The PDK used here is ASAP7 with modified .lib files: the timing, capacitance and power values were changed, while the .lef, .gds and wire RC files are unchanged. All results below are for the modified .lib, and differ from what the original PDK gives.

`src/rtl/gray_conv_pkg.sv`:
```
// gray_conv_pkg
//   Shared definitions for the pipelined binary/Gray converter.
//   - MODE_BIN2GRAY / MODE_GRAY2BIN : values carried on the mode bit.
//   - seg_bounds_t / seg_bounds()   : segment width and the bit range that
//     pipeline stage k resolves in the Gray-to-binary direction. Segments are
//     counted from the MSB; the last one may be narrower, and stages past the
//     last non-empty segment get hi < lo (an empty range).
package gray_conv_pkg;

  localparam logic MODE_BIN2GRAY = 1'b0;
  localparam logic MODE_GRAY2BIN = 1'b1;

  typedef struct packed {
    int seg;  // ceil(data_width / stages)
    int hi;   // top bit of the segment (negative for a surplus stage)
    int lo;   // bottom bit of the segment, clamped at 0
  } seg_bounds_t;

  function automatic seg_bounds_t seg_bounds(input int data_width,
                                             input int stages,
                                             input int k);
    seg_bounds_t b;
    b.seg = (data_width + stages - 1) / stages;
    b.hi  = data_width - 1 - k * b.seg;
    b.lo  = data_width - (k + 1) * b.seg;
    if (b.lo < 0) begin
      b.lo = 0;
    end
    return b;
  endfunction

endpackage

```
`src/rtl/gray_code_converter_pipe_stage.sv`:
```
// gray_conv_stage
//   One register stage of the converter pipeline: valid, mode, word and
//   carry registers plus the conversion work assigned to this stage.
//   - Binary-to-Gray is done entirely in stage 0; later stages pass through.
//   - Gray-to-binary: this stage resolves its own segment (MSB-first) using
//     in_carry as the seed for the segment's top bit and produces the
//     segment's LSB binary bit as carry for the next stage. Bits below the
//     segment stay raw Gray; bits above it were resolved upstream.
// Ports
//   clk, srst      clock, synchronous active-high reset (clears everything)
//   load           capture the upstream word this cycle
//   in_valid/in_mode/in_data/in_carry   upstream stage (or pipeline input)
//   valid_reg/mode_reg/data_reg/carry_reg  registered stage contents
module gray_conv_stage
  import gray_conv_pkg::*;
#(
  parameter int DATA_WIDTH = 32,
  parameter int STAGES     = 4,
  parameter int STAGE_IDX  = 0
) (
  input  logic                  clk,
  input  logic                  srst,
  input  logic                  load,
  input  logic                  in_valid,
  input  logic                  in_mode,
  input  logic [DATA_WIDTH-1:0] in_data,
  input  logic                  in_carry,
  output logic                  valid_reg,
  output logic                  mode_reg,
  output logic [DATA_WIDTH-1:0] data_reg,
  output logic                  carry_reg
);

  localparam seg_bounds_t BOUNDS = seg_bounds(DATA_WIDTH, STAGES, STAGE_IDX);
  localparam int SEG_HI = BOUNDS.hi;
  localparam int SEG_LO = BOUNDS.lo;

  logic [DATA_WIDTH-1:0] data_next;
  logic                  carry_next;
  logic                  prefix;

  // For a surplus stage SEG_HI < SEG_LO, the loop body never runs, and the
  // word plus carry pass straight through.
  always_comb begin
    data_next  = in_data;
    carry_next = in_carry;
    prefix     = in_carry;
    if (in_mode == MODE_GRAY2BIN) begin
      for (int i = SEG_HI; i >= SEG_LO; i--) begin
        prefix       = in_data[i] ^ prefix;
        data_next[i] = prefix;
      end
      carry_next = prefix;
    end else if (STAGE_IDX == 0) begin
      data_next = in_data ^ (in_data >> 1);
    end
  end

  always_ff @(posedge clk) begin
    if (srst) begin
      valid_reg <= 1'b0;
      mode_reg  <= 1'b0;
      data_reg  <= '0;
      carry_reg <= 1'b0;
    end else if (load) begin
      // Loading with in_valid low inserts a bubble; the stale word behind it
      // is never observed because valid_reg gates every consumer.
      valid_reg <= in_valid;
      mode_reg  <= in_mode;
      data_reg  <= data_next;
      carry_reg <= carry_next;
    end
  end

endmodule

```
`src/rtl/gray_code_converter_pipe.sv`:
```
// gray_code_converter_pipe
//   Parametrised pipelined binary<->Gray converter with a per-word mode bit
//   and valid/ready flow control. The Gray-to-binary prefix-XOR chain is cut
//   into STAGES segments, one per register stage, so wide words close timing.
//   This level only holds the load/ready chain and the port mapping.
// Parameters
//   DATA_WIDTH  word width (>= 2)
//   STAGES      pipeline depth (1..DATA_WIDTH)
// Ports
//   Clock_In, Reset_In               clock, synchronous active-high reset
//   Enable_In                        global stall: nothing moves when low
//   Mode_In, Data_In, Data_Valid_In  input word (0 = bin->Gray, 1 = Gray->bin)
//   Data_Ready_Out                   input can be accepted this cycle
//   Data_Out, Mode_Out, Data_Valid_Out  converted word from the last stage
//   Data_Ready_In                    downstream accepts the output word
//   Busy_Out                         any stage holds a valid word
module gray_code_converter_pipe
  import gray_conv_pkg::*;
#(
  parameter int DATA_WIDTH = 32,
  parameter int STAGES     = 4
) (
  input  logic                  Clock_In,
  input  logic                  Reset_In,
  input  logic                  Enable_In,
  input  logic                  Mode_In,
  input  logic [DATA_WIDTH-1:0] Data_In,
  input  logic                  Data_Valid_In,
  output logic                  Data_Ready_Out,
  output logic [DATA_WIDTH-1:0] Data_Out,
  output logic                  Mode_Out,
  output logic                  Data_Valid_Out,
  input  logic                  Data_Ready_In,
  output logic                  Busy_Out
);

  logic [STAGES-1:0]     stage_valid;
  logic [STAGES-1:0]     stage_mode;
  logic [DATA_WIDTH-1:0] stage_data  [STAGES];
  logic                  stage_carry [STAGES];
  logic [STAGES-1:0]     stage_load;

  logic [STAGES-1:0]     feed_valid;
  logic [STAGES-1:0]     feed_mode;
  logic [DATA_WIDTH-1:0] feed_data  [STAGES];
  logic                  feed_carry [STAGES];

  // stage_load[k]: stage k captures its upstream word this cycle. A stage can
  // load when it is empty or when its own word moves on in the same cycle, so
  // bubbles collapse. The chain ripples back from Data_Ready_In without a
  // register, which makes Data_Ready_Out combinational from Data_Ready_In.
  always_comb begin
    logic ripple;
    stage_load = '0;
    ripple     = Enable_In && (!stage_valid[STAGES-1] || Data_Ready_In);
    stage_load[STAGES-1] = ripple;
    for (int k = STAGES - 2; k >= 0; k--) begin
      ripple        = Enable_In && (!stage_valid[k] || ripple);
      stage_load[k] = ripple;
    end
  end

  assign Data_Ready_Out = stage_load[0];

  for (genvar gi = 0; gi < STAGES; gi++) begin : g_stage
    if (gi == 0) begin : g_feed_input
      // The first segment has no upstream binary bit; its seed is 0.
      assign feed_valid[gi] = Data_Valid_In;
      assign feed_mode[gi]  = Mode_In;
      assign feed_data[gi]  = Data_In;
      assign feed_carry[gi] = 1'b0;
    end else begin : g_feed_stage
      assign feed_valid[gi] = stage_valid[gi-1];
      assign feed_mode[gi]  = stage_mode[gi-1];
      assign feed_data[gi]  = stage_data[gi-1];
      assign feed_carry[gi] = stage_carry[gi-1];
    end

    gray_conv_stage #(
      .DATA_WIDTH (DATA_WIDTH),
      .STAGES     (STAGES),
      .STAGE_IDX  (gi)
    ) u_stage (
      .clk       (Clock_In),
      .srst      (Reset_In),
      .load      (stage_load[gi]),
      .in_valid  (feed_valid[gi]),
      .in_mode   (feed_mode[gi]),
      .in_data   (feed_data[gi]),
      .in_carry  (feed_carry[gi]),
      .valid_reg (stage_valid[gi]),
      .mode_reg  (stage_mode[gi]),
      .data_reg  (stage_data[gi]),
      .carry_reg (stage_carry[gi])
    );
  end

  assign Data_Out       = stage_data[STAGES-1];
  assign Mode_Out       = stage_mode[STAGES-1];
  assign Data_Valid_Out = stage_valid[STAGES-1];
  assign Busy_Out       = |stage_valid;

endmodule
```
`config.mk`:
```
export PLATFORM = asap7
export DESIGN_NAME = gray_code_converter_pipe
export DESIGN_NICKNAME = d
export VERILOG_FILES = /design/src/rtl/gray_conv_pkg.sv /design/src/rtl/gray_code_converter_pipe_stage.sv /design/src/rtl/gray_code_converter_pipe.sv
export SDC_FILE = /design/constraint.sdc
export NUM_CORES = 1
export LEC_CHECK = 0
export ABC_AREA = 1
export ABC_CLOCK_PERIOD_IN_PS = 600
export BUFFER_PORTS_ARGS = -buffer_cell BUFx2_ASAP7_75t_R
export CORE_ASPECT_RATIO = 0.75
export CORE_MARGIN = 1
export CORE_UTILIZATION = 40
export CORNER = WC
export DETAILED_ROUTE_END_ITERATION = 6
export GPL_TIMING_DRIVEN = 0
export PLACE_DENSITY_LB_ADDON = 0.3
export SLEW_MARGIN = 5
export SYNTH_ARGS = -nofsm -noshare
export SYNTH_HDL_FRONTEND = slang
export SYNTH_SLANG_ARGS = --single-unit
export TNS_END_PERCENT = 5
export WC_NLDM_LIB_FILES = /design/modified/asap7sc7p5t_AO_RVT_SS_nldm_211120.lib /design/modified/asap7sc7p5t_INVBUF_RVT_SS_nldm_220122.lib /design/modified/asap7sc7p5t_OA_RVT_SS_nldm_211120.lib /design/modified/asap7sc7p5t_SIMPLE_RVT_SS_nldm_211120.lib /design/modified/asap7sc7p5t_SEQ_RVT_SS_nldm_220123.lib
```
`constraint.sdc`:
```
# times in ps, capacitances in fF
create_clock -name Clock_In -period 600 [get_ports Clock_In]
set_input_delay 150 -clock Clock_In [delete_from_list [all_inputs] [get_ports Clock_In]]
set_output_delay 150 -clock Clock_In [all_outputs]
set_load 1 [all_outputs]
```
`asap7_excerpts/config.mk`:
```
# Some lines of asap7/config.mk
# The design's config.mk overrides what is set with ?=.
export DONT_USE_CELLS          = *x1p*_ASAP7* *xp*_ASAP7*
export DONT_USE_CELLS          += SDF* ICG*
export IO_PLACER_H             ?= M4
export IO_PLACER_V             ?= M5
export PLACE_DENSITY ?= 0.60
export MIN_ROUTING_LAYER       ?= M2
export MIN_CLK_ROUTING_LAYER   ?= M4
export MAX_ROUTING_LAYER       ?= M7
```
`asap7_excerpts/tech.lef`:
```
# Some lines of asap7/lef/asap7_tech_1x_201209.lef
LAYER M1
  TYPE ROUTING ;
  DIRECTION VERTICAL ;
  PITCH 0.036 ;
  WIDTH 0.018 ;
END M1
LAYER M2
  TYPE ROUTING ;
  DIRECTION HORIZONTAL ;
  WIDTH 0.018 ;
  PITCH 0.045 0.036 ;
END M2
LAYER M3
  TYPE ROUTING ;
  DIRECTION VERTICAL ;
  PITCH 0.036 ;
  WIDTH 0.018 ;
END M3
LAYER M4
  TYPE ROUTING ;
  DIRECTION HORIZONTAL ;
  PITCH 0.048 ;
  WIDTH 0.024 ;
END M4
LAYER M5
  TYPE ROUTING ;
  DIRECTION VERTICAL ;
  PITCH 0.048 ;
  WIDTH 0.024 ;
END M5
LAYER M6
  TYPE ROUTING ;
  DIRECTION HORIZONTAL ;
  PITCH 0.064 ;
  WIDTH 0.032 ;
END M6
LAYER M7
  TYPE ROUTING ;
  DIRECTION VERTICAL ;
  PITCH 0.064 ;
  WIDTH 0.032 ;
  TYPE ROUTING ;
  DIRECTION VERTICAL ;
END M7
# Some lines of asap7/lef/asap7sc7p5t_28_R_1x_220121a.lef
SITE asap7sc7p5t
  CLASS CORE ;
  SIZE 0.054 BY 0.270 ;
END asap7sc7p5t
```
`asap7_excerpts/setRC.tcl`:
```
# Some lines of asap7/setRC.tcl
# kohm/um and fF/um, for estimates until the routed wires are extracted.
set_layer_rc -layer M2 -resistance 4.62311E-02 -capacitance 1.84542E-01
set_layer_rc -layer M3 -resistance 3.63251E-02 -capacitance 1.53955E-01
set_layer_rc -layer M4 -resistance 2.03083E-02 -capacitance 1.89434E-01
set_layer_rc -layer M5 -resistance 1.93005E-02 -capacitance 1.71593E-01
set_layer_rc -layer M6 -resistance 1.18619E-02 -capacitance 1.76146E-01
set_layer_rc -layer M7 -resistance 1.25311E-02 -capacitance 1.47030E-01
set_wire_rc -signal -resistance 3.23151E-02 -capacitance 1.73323E-01
set_wire_rc -clock -resistance 5.13971E-02 -capacitance 1.44549E-01
```
`asap7_excerpts/modified/cells.lib`:
```
/* modified .lib (not the original values) */
/* An excerpt, not the whole library; the values are the modified ones that the flow read. Cells:
   for some kinds of gate, the type with the most instances after synthesis. It also covers part of
   the worst setup path after synthesis. Delay tables are given for some arcs of that path, cut to
   the rows and columns near its slews and loads. Further tables are examples, with their first few
   index points only. Units and nominal conditions, the same in each file, are given once. Other
   cells, attributes and tables are omitted. */
/* /design/modified/asap7sc7p5t_AO_RVT_SS_nldm_211120.lib (modified) */
library (asap7sc7p5t_AO_RVT_SS_nldm_211120) {
  delay_model : table_lookup;
  capacitive_load_unit (1,ff);
  leakage_power_unit : "1pW";
  time_unit : "1ps";
  voltage_unit : "1V";
  nom_voltage : 0.63;
  lu_table_template (delay_template_7x7_x1) {
    variable_1 : input_net_transition;
    variable_2 : total_output_net_capacitance;
  }
  power_lut_template (power_template_7x7_x1) {
    variable_1 : input_transition_time;
    variable_2 : total_output_net_capacitance;
  }
  cell (AO21x1_ASAP7_75t_R) {
    area : 0.08748;
    leakage_power () {
      value : 3382.61;
    }
    pin (Y) {
      direction : output;
      function : "(A1 * A2) + (B)";
      internal_power () {
        related_pin : "B";
        when : "(!A1 * !A2)";
        rise_power (power_template_7x7_x1) {
          index_1 ("5, 10, 20");
          index_2 ("0.72, 1.44");
          values ( \
            "0.111466, 0.115123", \
            "0.108237, 0.112035", \
            "0.102301, 0.105661" \
          );
        }
      }
    }
    pin (A1) {
      direction : input;
      capacitance : 0.550521;
    }
    pin (A2) {
      direction : input;
      capacitance : 0.56523;
    }
    pin (B) {
      direction : input;
      capacitance : 0.566181;
    }
  }
  cell (AO21x2_ASAP7_75t_R) {
    area : 0.10206;
    pin (Y) {
      direction : output;
      function : "(A1 * A2) + (B)";
      timing () {
        related_pin : "A1";
        timing_sense : positive_unate;
        timing_type : combinational;
        cell_fall (delay_template_7x7_x1) {
          index_1 ("10, 20");
          index_2 ("1.44, 2.88, 5.76, 11.52");
          values ( \
            "69.3858, 78.8228, 94.6883, 122.067", \
            "74.2008, 83.8566, 99.6238, 127.087" \
          );
        }
      }
    }
    pin (A1) {
      direction : input;
      capacitance : 0.551;
    }
    pin (A2) {
      direction : input;
      capacitance : 0.566764;
    }
    pin (B) {
      direction : input;
      capacitance : 0.567408;
    }
  }
}
/* /design/modified/asap7sc7p5t_INVBUF_RVT_SS_nldm_220122.lib (modified) */
library (asap7sc7p5t_INVBUF_RVT_SS_nldm_211120) {
  lu_table_template (delay_template_7x7_x1) {
    variable_1 : input_net_transition;
    variable_2 : total_output_net_capacitance;
  }
  cell (BUFx2_ASAP7_75t_R) {
    area : 0.0729;
    leakage_power () {
      value : 4092.4;
    }
    pin (Y) {
      direction : output;
      function : "A";
    }
    pin (A) {
      direction : input;
      capacitance : 0.66858;
    }
  }
  cell (BUFx5_ASAP7_75t_R) {
    area : 0.11664;
    pin (Y) {
      direction : output;
      function : "A";
      timing () {
        related_pin : "A";
        timing_sense : positive_unate;
        timing_type : combinational;
        cell_rise (delay_template_7x7_x1) {
          index_1 ("40, 80, 160");
          index_2 ("2.88, 5.76, 11.52, 23.04");
          values ( \
            "47.9837, 53.5116, 63.0726, 80.6854", \
            "62.1235, 67.84, 77.5469, 95.3498", \
            "81.616, 87.8195, 97.9197, 115.82" \
          );
        }
      }
    }
    pin (A) {
      direction : input;
      capacitance : 0.775518;
    }
  }
  cell (INVx1_ASAP7_75t_R) {
    area : 0.04374;
    leakage_power () {
      value : 1152.67;
    }
    pin (Y) {
      direction : output;
      function : "!A";
    }
    pin (A) {
      direction : input;
      capacitance : 0.520889;
    }
  }
  cell (INVx3_ASAP7_75t_R) {
    area : 0.0729;
    pin (Y) {
      direction : output;
      function : "!A";
      timing () {
        related_pin : "A";
        timing_sense : negative_unate;
        timing_type : combinational;
        cell_rise (delay_template_7x7_x1) {
          index_1 ("20, 40, 80");
          index_2 ("2.88, 5.76, 11.52");
          values ( \
            "18.1487, 24.9168, 38.5976", \
            "24.2216, 33.0739, 46.9611", \
            "32.0813, 44.5845, 62.6888" \
          );
        }
      }
    }
    pin (A) {
      direction : input;
      capacitance : 1.47795;
    }
  }
}
/* /design/modified/asap7sc7p5t_OA_RVT_SS_nldm_211120.lib (modified) */
library (asap7sc7p5t_OA_RVT_SS_nldm_211120) {
  lu_table_template (delay_template_7x7_x1) {
    variable_1 : input_net_transition;
    variable_2 : total_output_net_capacitance;
  }
  cell (OA21x2_ASAP7_75t_R) {
    area : 0.10206;
    leakage_power () {
      value : 3843.35;
    }
    pin (Y) {
      direction : output;
      function : "(A1 * B) + (A2 * B)";
      timing () {
        related_pin : "A1";
        timing_sense : positive_unate;
        timing_type : combinational;
        cell_rise (delay_template_7x7_x1) {
          index_1 ("5, 10");
          index_2 ("1.44, 2.88");
          values ( \
            "47.7117, 56.8792", \
            "50.1309, 59.311" \
          );
        }
      }
    }
    pin (A1) {
      direction : input;
      capacitance : 0.707947;
    }
    pin (A2) {
      direction : input;
      capacitance : 0.749235;
    }
    pin (B) {
      direction : input;
      capacitance : 0.733619;
    }
  }
}
/* /design/modified/asap7sc7p5t_SIMPLE_RVT_SS_nldm_211120.lib (modified) */
library (asap7sc7p5t_SIMPLE_RVT_SS_nldm_211120) {
  lu_table_template (delay_template_7x7_x1) {
    variable_1 : input_net_transition;
    variable_2 : total_output_net_capacitance;
  }
  power_lut_template (power_template_7x7_x1) {
    variable_1 : input_transition_time;
    variable_2 : total_output_net_capacitance;
  }
  cell (AND2x2_ASAP7_75t_R) {
    area : 0.08748;
    leakage_power () {
      value : 2913.41;
    }
    pin (Y) {
      direction : output;
      function : "(A * B)";
      timing () {
        related_pin : "B";
        timing_sense : positive_unate;
        timing_type : combinational;
        cell_fall (delay_template_7x7_x1) {
          index_1 ("20, 40, 80");
          index_2 ("1.44, 2.88, 5.76");
          values ( \
            "38.0907, 43.4026, 52.4181", \
            "46.2281, 51.4427, 60.3559", \
            "58.8179, 64.5114, 73.7884" \
          );
        }
      }
    }
    pin (A) {
      direction : input;
      capacitance : 0.572795;
    }
    pin (B) {
      direction : input;
      capacitance : 0.627697;
    }
  }
  cell (NAND2x1_ASAP7_75t_R) {
    area : 0.08748;
    leakage_power () {
      value : 1570.65;
    }
    pin (Y) {
      direction : output;
      function : "(!A) + (!B)";
      timing () {
        related_pin : "A";
        timing_sense : negative_unate;
        timing_type : combinational;
        cell_rise (delay_template_7x7_x1) {
          index_1 ("5, 10");
          index_2 ("0.72, 1.44, 2.88");
          values ( \
            "16.6058, 21.8713, 32.1804", \
            "18.4298, 23.7405, 34.0924" \
          );
        }
      }
    }
    pin (A) {
      direction : input;
      capacitance : 1.29486;
    }
    pin (B) {
      direction : input;
      capacitance : 1.29422;
    }
  }
  cell (NOR2x1_ASAP7_75t_R) {
    area : 0.08748;
    leakage_power () {
      value : 3503.05;
    }
    pin (Y) {
      direction : output;
      function : "(!A * !B)";
      timing () {
        related_pin : "A";
        timing_sense : negative_unate;
        timing_type : combinational;
        cell_fall (delay_template_7x7_x1) {
          index_1 ("40, 80");
          index_2 ("1.44, 2.88");
          values ( \
            "28.0615, 35.6006", \
            "38.4919, 48.7043" \
          );
        }
      }
    }
    pin (A) {
      direction : input;
      capacitance : 1.22227;
    }
    pin (B) {
      direction : input;
      capacitance : 1.24235;
    }
  }
  cell (OR3x1_ASAP7_75t_R) {
    area : 0.08748;
    leakage_power () {
      value : 3076.45;
    }
    pin (Y) {
      direction : output;
      function : "(A) + (B) + (C)";
      timing () {
        related_pin : "A";
        timing_sense : positive_unate;
        timing_type : combinational;
        cell_rise (delay_template_7x7_x1) {
          index_1 ("5, 10, 20");
          index_2 ("0.72, 1.44, 2.88");
          values ( \
            "22.1384, 27.7469, 38.4938", \
            "24.1454, 29.7814, 40.579", \
            "28.1479, 33.754, 44.4289" \
          );
        }
      }
    }
    pin (A) {
      direction : input;
      capacitance : 0.642539;
    }
    pin (B) {
      direction : input;
      capacitance : 0.597757;
    }
    pin (C) {
      direction : input;
      capacitance : 0.598366;
    }
  }
  cell (XOR2x2_ASAP7_75t_R) {
    area : 0.16038;
    leakage_power () {
      value : 5036.04;
    }
    pin (Y) {
      direction : output;
      function : "(A * !B) + (!A * B)";
      timing () {
        related_pin : "A";
        timing_sense : positive_unate;
        timing_type : combinational;
        when : "!B";
        cell_rise (delay_template_7x7_x1) {
          index_1 ("5, 10, 20");
          index_2 ("1.44, 2.88");
          values ( \
            "43.4114, 51.4354", \
            "45.3256, 53.3324", \
            "48.6231, 56.6296" \
          );
        }
      }
      internal_power () {
        related_pin : "B";
        when : "!A";
        rise_power (power_template_7x7_x1) {
          index_1 ("5, 10, 20");
          index_2 ("1.44, 2.88");
          values ( \
            "0.203498, 0.209723", \
            "0.202249, 0.208222", \
            "0.20056, 0.206296" \
          );
        }
      }
    }
    pin (A) {
      direction : input;
      capacitance : 1.0506;
    }
    pin (B) {
      direction : input;
      capacitance : 1.11743;
    }
  }
}
/* /design/modified/asap7sc7p5t_SEQ_RVT_SS_nldm_220123.lib (modified) */
library (asap7sc7p5t_SEQ_RVT_SS_nldm_220123) {
  lu_table_template (delay_template_7x7) {
    variable_1 : input_net_transition;
    variable_2 : total_output_net_capacitance;
  }
  power_lut_template (passive_power_template_7x1) {
    variable_1 : input_transition_time;
  }
  cell (DFFHQNx1_ASAP7_75t_R) {
    area : 0.2916;
    leakage_power () {
      value : 6107.59;
    }
    pin (QN) {
      direction : output;
      function : "IQN";
      timing () {
        related_pin : "CLK";
        timing_sense : non_unate;
        timing_type : rising_edge;
        cell_rise (delay_template_7x7) {
          index_1 ("5, 10, 20");
          index_2 ("1.44, 2.88");
          values ( \
            "124.752, 145.146", \
            "127.688, 148.093", \
            "133.679, 154.076" \
          );
        }
      }
    }
    pin (CLK) {
      direction : input;
      capacitance : 0.598495;
      internal_power () {
        when : "(!D * !QN)";
        fall_power (passive_power_template_7x1) {
          index_1 ("5, 10");
          values ( \
            "0.699518, 0.696258" \
          );
        }
      }
    }
    pin (D) {
      direction : input;
      capacitance : 0.703133;
    }
    ff (IQN,IQNN) {
      clocked_on : "CLK";
      next_state : "!D";
    }
  }
}
```
(results with the modified .lib)
# Cells and area after synthesis, for the excerpt's cell types
[synth_cell_usage]
columns = ["cell_type", "count", "area_um2"]
rows = [
  ["DFFHQNx1", 139, 40.532],
  ["AO21x1", 106, 9.273],
  ["INVx1", 79, 3.455],
  ["NOR2x1", 73, 6.386],
  ["XOR2x2", 41, 6.576],
  ["BUFx2", 38, 2.770],
  ["OA21x2", 36, 3.674],
  ["NAND2x1", 28, 2.449],
  ["AND2x2", 14, 1.225],
  ["OR3x1", 5, 0.437],
  ["INVx3", 2, 0.146],
  ["BUFx5", 1, 0.117],
  ["AO21x2", 1, 0.102],
  ["other types (15)", 183, 23.692],
  ["total", 746, 100.835],
]

# Worst setup path after synthesis, arc by arc
# Ideal clock, no wire load.
[synth_path_start]
path_type = "reg2out"
launch_clock_arrival_ps = 0.0
[synth_arcs]
columns = ["cell_type", "pins", "edges", "input_slew_ps", "fanout", "output_load_fF", "cell_delay_ps", "out_arrival_ps"]
rows = [
  ["DFFHQNx1", "CLK->QN", "rise->rise", 0.0, 2, 1.71, 125.6, 125.6],
  ["NOR2x1", "A->Y", "rise->fall", 69.7, 2, 1.87, 38.6, 164.2],
  ["AND2x2", "B->Y", "fall->fall", 39.0, 2, 1.78, 47.1, 211.3],
  ["AO21x2", "A1->Y", "fall->fall", 19.6, 4, 3.38, 86.4, 297.7],
  ["INVx3", "A->Y", "fall->rise", 50.3, 5, 5.06, 33.7, 331.4],
  ["NOR2x2", "B->Y", "rise->fall", 40.5, 6, 7.25, 37.5, 368.9],
  ["INVx3", "A->Y", "fall->rise", 45.9, 8, 7.32, 38.7, 407.6],
  ["BUFx5", "A->Y", "rise->rise", 49.4, 10, 10.83, 65.3, 472.9],
]
[synth_capture]
arrival_time_ps = 472.9
required_ps = 450.0
slack_ps = -22.9

(results with the modified .lib)
==> results.json <==
{
  "result_of_the_run": "finished with violations",
  "post-route-period-util_pct": 130,
  "worst-r2r-cell-count": 12,
  "clock_sink_count": 139,
  "vias_in_the_first_global_route": 5958,
  "cts_made_buffers": 17,
  "layoutNonFillerInstCount": 972,
  "die_width_um": 20.3,
  "final-hold-violation-count": 0,
  "tritoncts": "done",
  "boundaryPins": 74,
  "syn_nets": 784,
  "syn-instance-count": 746,
  "global_route.usage.total_pct": 7.74,
  "drt_first_pass_iters": 3,
  "postLayoutCellArea_um2": 117,
  "die_y_um": 15.8,
  "synth-async-reset-ratio_pct": 0,
  "num_vias": 6439,
  "core.rowCount": 50,
  "antenna_left": 0,
  "drt_iter0_drc": 150,
  "wl_m3_um": 778,
  "timing.final.crit_period_ps": 780,
  "yosys_warnings": 1,
  "inserted_diodes": 0,
  "globalplace.congestion": 0.544,
  "post-route-drc-count": 0,
  "crit_required_ps": 450,
  "worst_slack_ps": -180,
  "end_kind": "output port",
  "synthFlopType": "DFFHQNx1",
  "place_area_um2": 109,
  "cts-root-buf": "BUFx4",
  "grt_start_max_net_pins": 17,
  "drt-vias-per-instance": 6.62,
  "clkSlewWorstSetupHoldPaths_ps": 31,
  "areaGrowthSynthToFinish_pct": 15.6,
  "wire_length_of_the_first_global_routing_pass_um": 3110,
  "hp-class": "primary input to register",
  "critical_path.startpoint_type": "register",
  "detail_route.wirelength_um": 1970,
  "tightestPinTransition_ps": 181,
  "dr_wl_m4_um": 178,
  "cap_viol_max_count": 0,
  "cts_hold_buf": 0,
  "netlist-cell-type-count": 28,
  "syn_area_um2": 101,
  "worst_clock_skew_ps": 11.2,
  "htree_num_levels": 4,
  "arrival_ps": 630,
  "worst-path-max-fanout": 4,
  "placeableCoreArea_um2": 247,
  "initial_utilization_pct": 40.8,
  "drt-wirelength-per-cell_um": 2.02,
  "largest_register_ff_count": 128,
  "grt_setup_unrepaired": "yes",
  "setup_violations": 83,
  "globalRouteOverflowTotal": 0,
  "violations": "negative setup slack",
  "dp.cells": 918,
  "timing.max_slew.rel_slack_pct": 43.5,
  "final_max_slew_viol_count": 0,
  "hold-path-cell-count": 3,
  "die_area_um2": 320,
  "insertion_delay_ps": 166,
  "max-vdd-ir-drop_uv": 2470,
  "critical_path_class": "register to output port",
  "m2Wirelength_um": 978,
  "final_layout_size_suffix_gt1_share_pct": 33.7,
  "io_buffers": 72,
  "p_leak_nw": 2630,
  "totalPowerFinal_w": 0.000806,
  "pwr_density_cell_nw_per_um2": 6910,
  "synth-seq-area-share_pct": 40.2,
  "dp_hpwl_um": 1510,
  "fin_nets": 898,
  "postSynthAreaPerCell_um2": 0.135,
  "synth.ff_latch_count": 139,
  "maxClockFrequency_mhz": 1280,
  "cts-root-to-sink-buffers": 2
}
## cells in the mapped netlist, types with 2 or more instances
master,n,share of area [%]
AND2x2,14,1.2
AND3x1,2,0.17
AO21x1,106,9.2
AO22x1,2,0.26
AOI211x1,2,0.35
AOI21x1,98,11
BUFx2,38,2.7
BUFx3,3,0.26
BUFx6f,3,0.43
DFFHQNx1,139,40
INVx1,79,3.4
INVx3,2,0.14
NAND2x1,28,2.4
NOR2x1,73,6.3
NOR3x1,39,6.2
OA211x2,11,1.3
OA21x2,36,3.6
OAI21x1,6,0.69
OAI22x1,2,0.29
OR3x1,5,0.43
XNOR2x2,11,1.7
XOR2x2,41,6.5
## worst max-delay path: stages, from the launching register on
cell,delay (ps)
DFFHQNx1,146
NOR2x1,36
AND2x2,47
AO21x2,95
INVx3,32
NOR2x2,30
INVx5,20
BUFx12f,30
BUFx6f,25
## what timing repair did
item,CTS,global route
pin swaps,25,12
setup endpoints to repair,72,98
gates cloned,0,0
setup buffers,20,3
gates resized for setup,16,17
## layout by cell type (no fill, tap or decap), types with 7 or more instances in the layout
cell type / count
BUFx2: 117
BUFx6f: 7
NOR3x1: 39
AND2x2: 14
BUFx3: 13
NAND2x1: 28
INVx4: 7
XNOR2x2: 11
DFFHQNx1: 139
INVx1: 77
OA21x2: 36
XOR2x2: 41
AOI21x1: 98
BUFx10: 16
OA211x2: 11
AO21x1: 106
NOR2x1: 71
## layout make-up
cell class,instances,area (um^2)
flip-flops and latches,139,40.5
multi-input cells,481,53.2
inverters,81,3.66
clock buffers,22,3.82
clock inverters,9,0.831
repair buffers,95,7.30
well taps,100,2.92
fillers,1256,131
plain buffers,45,4.30
## cells by family after synthesis
kind of cell              Yosys count  synth area share, %
AOI/OAI and AO/OA                 265                 27.3
and+or+nand+nor                   164                 17.1
DFF                               139                 40.2
buffers and inverters             126                 7.13
xor gates and xnor gates           52                 8.27
## stage by stage
| stage | setup slack (ps) | utilization, % | hold WS [ps] | setup TNS (ps) |
|---|---|---|---|---|
| global route | -202 | 47.2 | 16.0 | -5280 |
| CTS | -179 | 46.8 | 22.1 | -2520 |
| finish | -180 | 47.2 | 25.4 | -3609 |
| detailed placement | -133 | 44.1 | 143 | -4119 |
| global placement | -134 | 44.1 | 139 | -4156 |
| floorplan | -14.4 | - | 138 | -60.2 |
## layer usage
metal	vias to the layer above	GRT usage (%)	share of wire (%)
M1	2681	-	-
M2	3476	21.3	50
M3	247	12.2	40
M4	35	3.21	9.0
M5	0	1.54	1.6
M6	0	0	0
M7	-	0	0
## report_power, final
part	internal, W	total (W)	switching (W)
Clock	0.000158	0.000263	0.000105
Combinational	0.0000830	0.000162	0.0000775
Sequential	0.000366	0.000381	0.0000146
## worst paths after layout
path / from / end / slack, ps
setup / recovery: g_stage[3].u_stage.valid_reg / Data_Ready_Out / -180
hold / removal: Data_Valid_In / g_stage[0].u_stage.valid_reg / 25
setup reg to reg: g_stage[3].u_stage.valid_reg / g_stage[0].u_stage.data_reg[24] / -85
hold reg to reg: g_stage[2].u_stage.data_reg[24] / g_stage[3].u_stage.data_reg[24] / 134
(Power assumes the default switching activity.)
